===== src/rtl/elevator_pkg.sv =====
// elevator_pkg: shared types and helpers for the 4-floor elevator controller.
//   state_t      - controller FSM states
//   UP / DOWN    - travel direction encoding
//   NUM_FLOORS   - number of served floors
//   floor_calls  - folds the three pending vectors into one bit per floor
//   above_mask / below_mask / floor_hot - per-floor masks relative to a floor
package elevator_pkg;

  typedef enum logic [1:0] {
    IDLE      = 2'd0,
    MOVE_UP   = 2'd1,
    MOVE_DOWN = 2'd2,
    DOOR_OPEN = 2'd3
  } state_t;

  localparam logic UP   = 1'b0;
  localparam logic DOWN = 1'b1;

  localparam int         NUM_FLOORS   = 4;
  localparam logic [1:0] FLOOR_BOTTOM = 2'd0;

  // up calls exist for floors 0-2 (bit i = floor i),
  // down calls for floors 1-3 (bit i = floor i+1)
  function automatic logic [NUM_FLOORS-1:0] floor_calls(input logic [2:0] up,
                                                        input logic [2:0] down,
                                                        input logic [3:0] car);
    return car | {1'b0, up} | {down, 1'b0};
  endfunction

  function automatic logic [3:0] floor_hot(input logic [1:0] p);
    return 4'b0001 << p;
  endfunction

  function automatic logic [3:0] above_mask(input logic [1:0] p);
    return 4'b1110 << p;
  endfunction

  function automatic logic [3:0] below_mask(input logic [1:0] p);
    return ~(4'b1111 << p);
  endfunction

endpackage


===== src/rtl/request_table.sv =====
// request_table: sticky pending-request registers for hall and car calls.
// Ports:
//   clk, reset                 - clock, synchronous active-high reset
//   button_up/down/in          - button pulses (same indexing as pending_*)
//   position, door_open        - car floor and door status
//   clr_valid, clr_floor       - clear requests at clr_floor this edge
//   clr_up, clr_down           - which hall calls at clr_floor to clear
//   pending_up/down/in         - latched requests
//   here, above, below         - any pending request at / above / below position
//   press_here                 - a button for the current floor while the door is open
module request_table
  import elevator_pkg::*;
(
  input  logic       clk,
  input  logic       reset,
  input  logic [2:0] button_up,
  input  logic [2:0] button_down,
  input  logic [3:0] button_in,
  input  logic [1:0] position,
  input  logic       door_open,
  input  logic       clr_valid,
  input  logic [1:0] clr_floor,
  input  logic       clr_up,
  input  logic       clr_down,
  output logic [2:0] pending_up,
  output logic [2:0] pending_down,
  output logic [3:0] pending_in,
  output logic       here,
  output logic       above,
  output logic       below,
  output logic       press_here
);

  logic [3:0] pos_hot;
  logic [3:0] hold_hot;
  logic [3:0] clr_hot;
  logic [2:0] clr_up_hot;
  logic [2:0] clr_down_hot;
  logic [3:0] calls;

  assign pos_hot      = floor_hot(position);
  // presses for the floor the open door is serving are absorbed, not latched
  assign hold_hot     = door_open ? pos_hot : 4'b0000;
  assign clr_hot      = clr_valid ? floor_hot(clr_floor) : 4'b0000;
  assign clr_up_hot   = clr_up   ? clr_hot[2:0] : 3'b000;
  assign clr_down_hot = clr_down ? clr_hot[3:1] : 3'b000;

  assign press_here = |(floor_calls(button_up, button_down, button_in) & hold_hot);

  assign calls = floor_calls(pending_up, pending_down, pending_in);
  assign here  = |(calls & pos_hot);
  assign above = |(calls & above_mask(position));
  assign below = |(calls & below_mask(position));

  // clear is applied after set so the stopping floor's clear wins
  always_ff @(posedge clk) begin
    if (reset) begin
      pending_up   <= '0;
      pending_down <= '0;
      pending_in   <= '0;
    end else begin
      pending_in   <= (pending_in   | (button_in   & ~hold_hot))      & ~clr_hot;
      pending_up   <= (pending_up   | (button_up   & ~hold_hot[2:0])) & ~clr_up_hot;
      pending_down <= (pending_down | (button_down & ~hold_hot[3:1])) & ~clr_down_hot;
    end
  end

endmodule


===== src/rtl/elevator_controller.sv =====
// elevator_controller: sequencing FSM for the 4-floor elevator car.
// Parameters: FLOOR_TICKS (cycles per floor), DOOR_TICKS (door dwell cycles).
// Ports:
//   clk, reset                       - clock, synchronous active-high reset
//   button_up/down/in                - hall and car button pulses
//   position                         - current floor 0-3
//   moving_up, moving_down, door_open - registered status, at most one high
//   pending_up/down/in               - latched requests
//
// state     | meaning
// IDLE      | parked, re-evaluating requests every cycle
// MOVE_UP   | travelling up one floor, timer counting
// MOVE_DOWN | travelling down one floor, timer counting
// DOOR_OPEN | door open at position, dwell timer counting
module elevator_controller
  import elevator_pkg::*;
#(
  parameter int FLOOR_TICKS = 4,
  parameter int DOOR_TICKS  = 3
) (
  input  logic       clk,
  input  logic       reset,
  input  logic [2:0] button_up,
  input  logic [2:0] button_down,
  input  logic [3:0] button_in,
  output logic [1:0] position,
  output logic       moving_up,
  output logic       moving_down,
  output logic       door_open,
  output logic [2:0] pending_up,
  output logic [2:0] pending_down,
  output logic [3:0] pending_in
);

  localparam int MAX_TICKS = (FLOOR_TICKS > DOOR_TICKS) ? FLOOR_TICKS : DOOR_TICKS;
  localparam int TW        = (MAX_TICKS > 1) ? $clog2(MAX_TICKS) : 1;
  localparam logic [TW-1:0] FLOOR_LOAD = TW'(FLOOR_TICKS - 1);
  localparam logic [TW-1:0] DOOR_LOAD  = TW'(DOOR_TICKS - 1);

  state_t        state, nxt_state, dec_state;
  logic          dir, dec_dir, door_dir;
  logic [TW-1:0] timer;
  logic          timer_done, decide, travel_step, enter_door, further;
  logic [1:0]    next_floor, door_floor;
  logic [3:0]    calls, up_at, down_at;
  logic          stop_up, stop_down;
  logic          here, above, below, press_here;
  logic          clr_up, clr_down;

  request_table u_requests (
    .clk          (clk),
    .reset        (reset),
    .button_up    (button_up),
    .button_down  (button_down),
    .button_in    (button_in),
    .position     (position),
    .door_open    (door_open),
    .clr_valid    (enter_door),
    .clr_floor    (door_floor),
    .clr_up       (clr_up),
    .clr_down     (clr_down),
    .pending_up   (pending_up),
    .pending_down (pending_down),
    .pending_in   (pending_in),
    .here         (here),
    .above        (above),
    .below        (below),
    .press_here   (press_here)
  );

  assign calls   = floor_calls(pending_up, pending_down, pending_in);
  assign up_at   = {1'b0, pending_up};
  assign down_at = {pending_down, 1'b0};

  // directional-collect decision at the current floor
  always_comb begin
    dec_state = IDLE;
    dec_dir   = dir;
    if (here) begin
      dec_state = DOOR_OPEN;
      // a lone opposite-direction hall call here would never be cleared under
      // the current dir, so turn around and let this door opening answer it
      if (!pending_in[position] &&
          ((dir == UP) ? !up_at[position] : !down_at[position]))
        dec_dir = ~dir;
    end else if (dir == UP) begin
      if (above) begin
        dec_state = MOVE_UP;
      end else if (below) begin
        dec_state = MOVE_DOWN;
        dec_dir   = DOWN;
      end
    end else begin
      if (below) begin
        dec_state = MOVE_DOWN;
      end else if (above) begin
        dec_state = MOVE_UP;
        dec_dir   = UP;
      end
    end
  end

  assign timer_done  = (timer == '0);
  assign travel_step = ((state == MOVE_UP) || (state == MOVE_DOWN)) && timer_done;
  assign decide      = (state == IDLE) ||
                       ((state == DOOR_OPEN) && !press_here && timer_done);
  assign next_floor  = (state == MOVE_DOWN) ? position - 2'd1 : position + 2'd1;

  assign stop_up   = pending_in[next_floor] | up_at[next_floor] |
                     ~|(calls & above_mask(next_floor));
  assign stop_down = pending_in[next_floor] | down_at[next_floor] |
                     ~|(calls & below_mask(next_floor));

  always_comb begin
    nxt_state = state;
    if (decide)
      nxt_state = dec_state;
    else if (travel_step && ((state == MOVE_UP) ? stop_up : stop_down))
      nxt_state = DOOR_OPEN;
  end

  // door entry clears requests at the floor in the same edge it opens
  assign enter_door = (nxt_state == DOOR_OPEN) && (decide || travel_step);
  assign door_floor = travel_step ? next_floor : position;
  assign door_dir   = decide ? dec_dir : dir;
  assign further    = |(calls & ((door_dir == UP) ? above_mask(door_floor)
                                                  : below_mask(door_floor)));
  assign clr_up     = (door_dir == UP)   | ~further;
  assign clr_down   = (door_dir == DOWN) | ~further;

  always_ff @(posedge clk) begin
    if (reset) begin
      state       <= IDLE;
      dir         <= UP;
      timer       <= '0;
      position    <= FLOOR_BOTTOM;
      moving_up   <= 1'b0;
      moving_down <= 1'b0;
      door_open   <= 1'b0;
    end else begin
      state       <= nxt_state;
      moving_up   <= (nxt_state == MOVE_UP);
      moving_down <= (nxt_state == MOVE_DOWN);
      door_open   <= (nxt_state == DOOR_OPEN);
      if (decide)
        dir <= dec_dir;
      if (travel_step)
        position <= next_floor;
      if (decide || travel_step || press_here) begin
        case (nxt_state)
          DOOR_OPEN:         timer <= DOOR_LOAD;
          MOVE_UP, MOVE_DOWN: timer <= FLOOR_LOAD;
          default:           timer <= '0;
        endcase
      end else if (!timer_done) begin
        timer <= timer - TW'(1);
      end
    end
  end

endmodule


===== config.mk =====
export PLATFORM = ihp-sg13g2
export DESIGN_NAME = elevator_controller
export DESIGN_NICKNAME = d
export VERILOG_FILES = /design/src/rtl/elevator_pkg.sv /design/src/rtl/request_table.sv /design/src/rtl/elevator_controller.sv
export SDC_FILE = /design/constraint.sdc
export NUM_CORES = 1
export LEC_CHECK = 0
export BUFFER_PORTS_ARGS = -buffer_cell sg13g2_buf_2
export CAP_MARGIN = 40
export CORE_MARGIN = 25
export CORE_UTILIZATION = 45
export CTS_CLUSTER_SIZE = 4
export DETAILED_ROUTE_END_ITERATION = 12
export GPL_TIMING_DRIVEN = 0
export PLACE_DENSITY = 0.74
export SLEW_MARGIN = 0
export SYNTH_ARGS = -nofsm -noshare
export SYNTH_HDL_FRONTEND = slang
export SYNTH_SLANG_ARGS = --single-unit

===== constraint.sdc =====
create_clock -name clk -period 1.9 [get_ports clk]
set_clock_uncertainty 0.05 [all_clocks]
set_input_delay 0.285 -clock clk [delete_from_list [all_inputs] [get_ports clk]]
set_output_delay 0.285 -clock clk [all_outputs]
set_load 0.02 [all_outputs]

==> summary.md <==
| Metric | Value |
|---|---|
| Status | completed |
| Iteration-0 DRC Markers | 192 |
| First-pass GRT wire length | 10800 um |
| Synth area leader | dfrbpq_1 |
| Max-Cap Viols | 0 |
| N_diodes | 0 |
| LEAKAGE | ~170 nW |
| Worst hold slack | ~240 ps |
| Max-fanout violation count | 0 |
| Synth warnings | 1 |
| Hold path startpoint | button_in[0] |
| Crit-path cells | buf_8 > buf_8 > nor2b_2 > xnor2_1 > mux4_1 > o21ai_1 > a21oi_1 > nand2b_2 > buf_8 > nor3_2 > a221oi_1 |
| Delay-heaviest family, CP | simple AND/OR/NAND/NOR gates |
| CP endpoint kind | register |
| Slew @ Worst Pin | 292 ps |
| CTS Hold Bufs | 0 |
| Syn_area_per_cell | around 14 sq um |
| Crit-path most repeated cell | buf_8 |
| Power density cells | just under 700 nW/um^2 |
| Worst skew pair latency | around 190 ps |
| Total power | roughly 2.5 mW |
| Die width | 131 um |
| Routed WL | 7160 um |
| Grt ovf | 0 |
| Endpoints failing setup | 0 |
| Largest net degree at the start of global routing | 9 |
| Setup_tns | 0 ps |
| Place WS | -329 ps |
| Top cells by area, synth | dfrbpq_1 (33%), a21oi_1 (6.2%), nor3_1 (5.9%) |
| First-pass detailed-route iteration total | 4 |
| Placed cells | 268 |
| Clock tree sinks | 20 |
| Top_reg_cell synth | dfrbpq_1 |
| Core area | just over 6000 sq um |
| Starting Density | 48.4% |
| GRT Total Usage | 5.47% |
| Vias per inst | 6.43 |
| Initial antenna violation count | 0 |
| CP Data Required Time | about 1900 ps |
| Critical setup path kind | register to register |
| Top-area cell type share of the netlist area | 33.4% |
| Clock Tree Buf Depth | 2 |
| Slowest Stage Delay on Critical Path | ~300 ps |
| Mapped Area | a little under 3000 sq um |
| Post-layout util | between 50% and 60% |
| Crit Path Max Fanout | 8 |
| Critical Path AT | between 1500 and 2000 ps |
| Drt drc | 0 |
| Final Wtd Congestion | between 0.4 and 0.5 |
| Synth Register Bits | 20 |
| Synth-to-layout area growth | 23.7% |
| Final Slew Violations | 0 |
| WHS Path Cells | 3 |
| Well Taps | 0 |
| Most frequent cells in the layout | buf_2 (31), nand2_1 (21), nor2_1 (21) |
| Final hold vios | 0 |
| CTS Buf Count | 5 |
| H-tree Lvls | 2 |
| Port Buffers | 26 |
| Die ar. | ~17000 sq um |
| Register area share after synthesis | about a third |
| Fmax | 550 MHz |
| Num rows | 20 |
| Hold WC Path Type | input port to register |
| Root Buffer | buf_4 |
| IR drop worst, VDD | 7.52 mV |
| CP Launch Type | register |
| CTS clk-pin slew, worst paths | around 40 ps |
| DP Area | approximately 3400 sq um |
| Non-filler cells, final | 289 |
| Commonest non-fill, non-tap cell in the layout | buf_2 |
| Worst r2r src | state[1]$_SDFF_PP0_ |
| Cells after Synth | roughly 220 |
| Design area | roughly 3600 sq um |
| Worst setup margin | between 80 and 90 ps |
| Slowest-stage cell, CP | mux4_1 |
| Period minus WS final | roughly 1800 ps |
| I/O Pins | 27 |
| Vias in the first global route | 1705 |
| Die H | 131 um |
| Post-DRT Antenna Nets | 0 |
| Setup crit start | state[1]$_SDFF_PP0_ |
| Worst slew margin | ~90% |
| Instance count on the critical path | 11 |
| CTS tree | built |
| R2R cell count | 11 |
| Number of distinct library cells after synthesis | 33 |
| Share of layout cells above drive strength 1 | around a fifth |
| DP Wirelength | between 5000 and 6000 um |
| Layout Nets | 303 |
| Bufs and invs on worst path | 3 |
| Drt wl/cell | ~25 um |
| Vias | 1858 |
| Final period utilization | 95.7% |
==> cell usage after synthesis, types with 2 or more instances <==
master / n
buf_4: 4
a221oi_1: 8
or3_1: 2
or2_1: 7
nand2_1: 22
nand3b_1: 3
nor3_1: 19
a21oi_1: 20
inv_1: 16
xnor2_1: 5
buf_8: 3
a22oi_1: 6
a21o_1: 2
mux2_1: 2
nor2_1: 22
dfrbpq_1: 20
nor4_1: 3
nand3_1: 7
nor2b_1: 3
buf_1: 3
and2_1: 11
o21ai_1: 14
mux4_1: 3
==> area by class of cell <==
cell class | instances | area, sq um
Buffer | 10 | 151
Tie cell | 20 | 145
Fill cell | 356 | 2430
Inverter | 16 | 88.9
Clock buffer | 5 | 72.6
Sequential cell | 20 | 982
Multi-Input combinational cell | 168 | 1730
Timing Repair Buffer | 50 | 459
==> final timing paths <==
check,endpoint,slack [ps]
worst max register to register,u_requests.pending_up[2]$_SDFF_PP0_,80
worst max-delay path,u_requests.pending_up[2]$_SDFF_PP0_,80
worst min-delay path,u_requests.pending_in[0]$_SDFF_PP0_,240
worst min register to register,u_requests.pending_in[0]$_SDFF_PP0_,290
==> power breakdown <==
group | internal, mW | switching (mW) | total [mW]
Clock | 0.0967 | 0.0917 | 0.189
Combinational | 0.649 | 0.813 | 1.46
Sequential | 0.751 | 0.0836 | 0.834
Total | 1.50 | 0.988 | 2.48
==> registers in the layout, summed over array words and instances (netlist names) <==
signal,flops
dir,1
door_open,1
moving_down,1
moving_up,1
position,2
state,2
timer,2
u_requests.pending_down,3
u_requests.pending_in,4
u_requests.pending_up,3
==> cells by family (layout without fill, tap and decap cells) <==
kind of cell              Yosys count  after routing  synth area share [%]
AOI/OAI and AO/OA                  51             51                  18.0
muxes                               5              5                  5.13
buffers and inverters              26             81                  8.10
other                               1             20                 0.247
xor gates and xnor gates            6              6                  2.97
DFF                                20             20                  33.4
and+or+nand+nor                   106            106                  32.1
==> what timing repair did <==
action | CTS | global route
gates resized for setup | 5 | 11
setup endpoints to repair | 14 | 10
pin swaps | 3 | 7
setup buffers | 5 | 11
==> metal layers <==
| layer | global-route usage [%] | vias to the layer above | routed length [um] |
|---|---|---|---|
| Metal1 | - | 908 | - |
| Metal2 | 13.7 | 835 | 3390 |
| Metal4 | 0 | 0 | 615 |
| Metal5 | 0 | - | 0 |
| Metal3 | 8.68 | 115 | 3160 |
==> worst register-to-register path: stages, from the launching register on <==
cell and delay [ps]:
dfrbpq_2 190, buf_8 70, buf_8 70, nor2b_2 130
xnor2_1 190, mux4_1 300, o21ai_1 80, a21oi_1 100
nand2b_2 150, buf_8 100, nor3_2 160, a221oi_1 110
No activity file was read; power rests on OpenSTA's default activity.
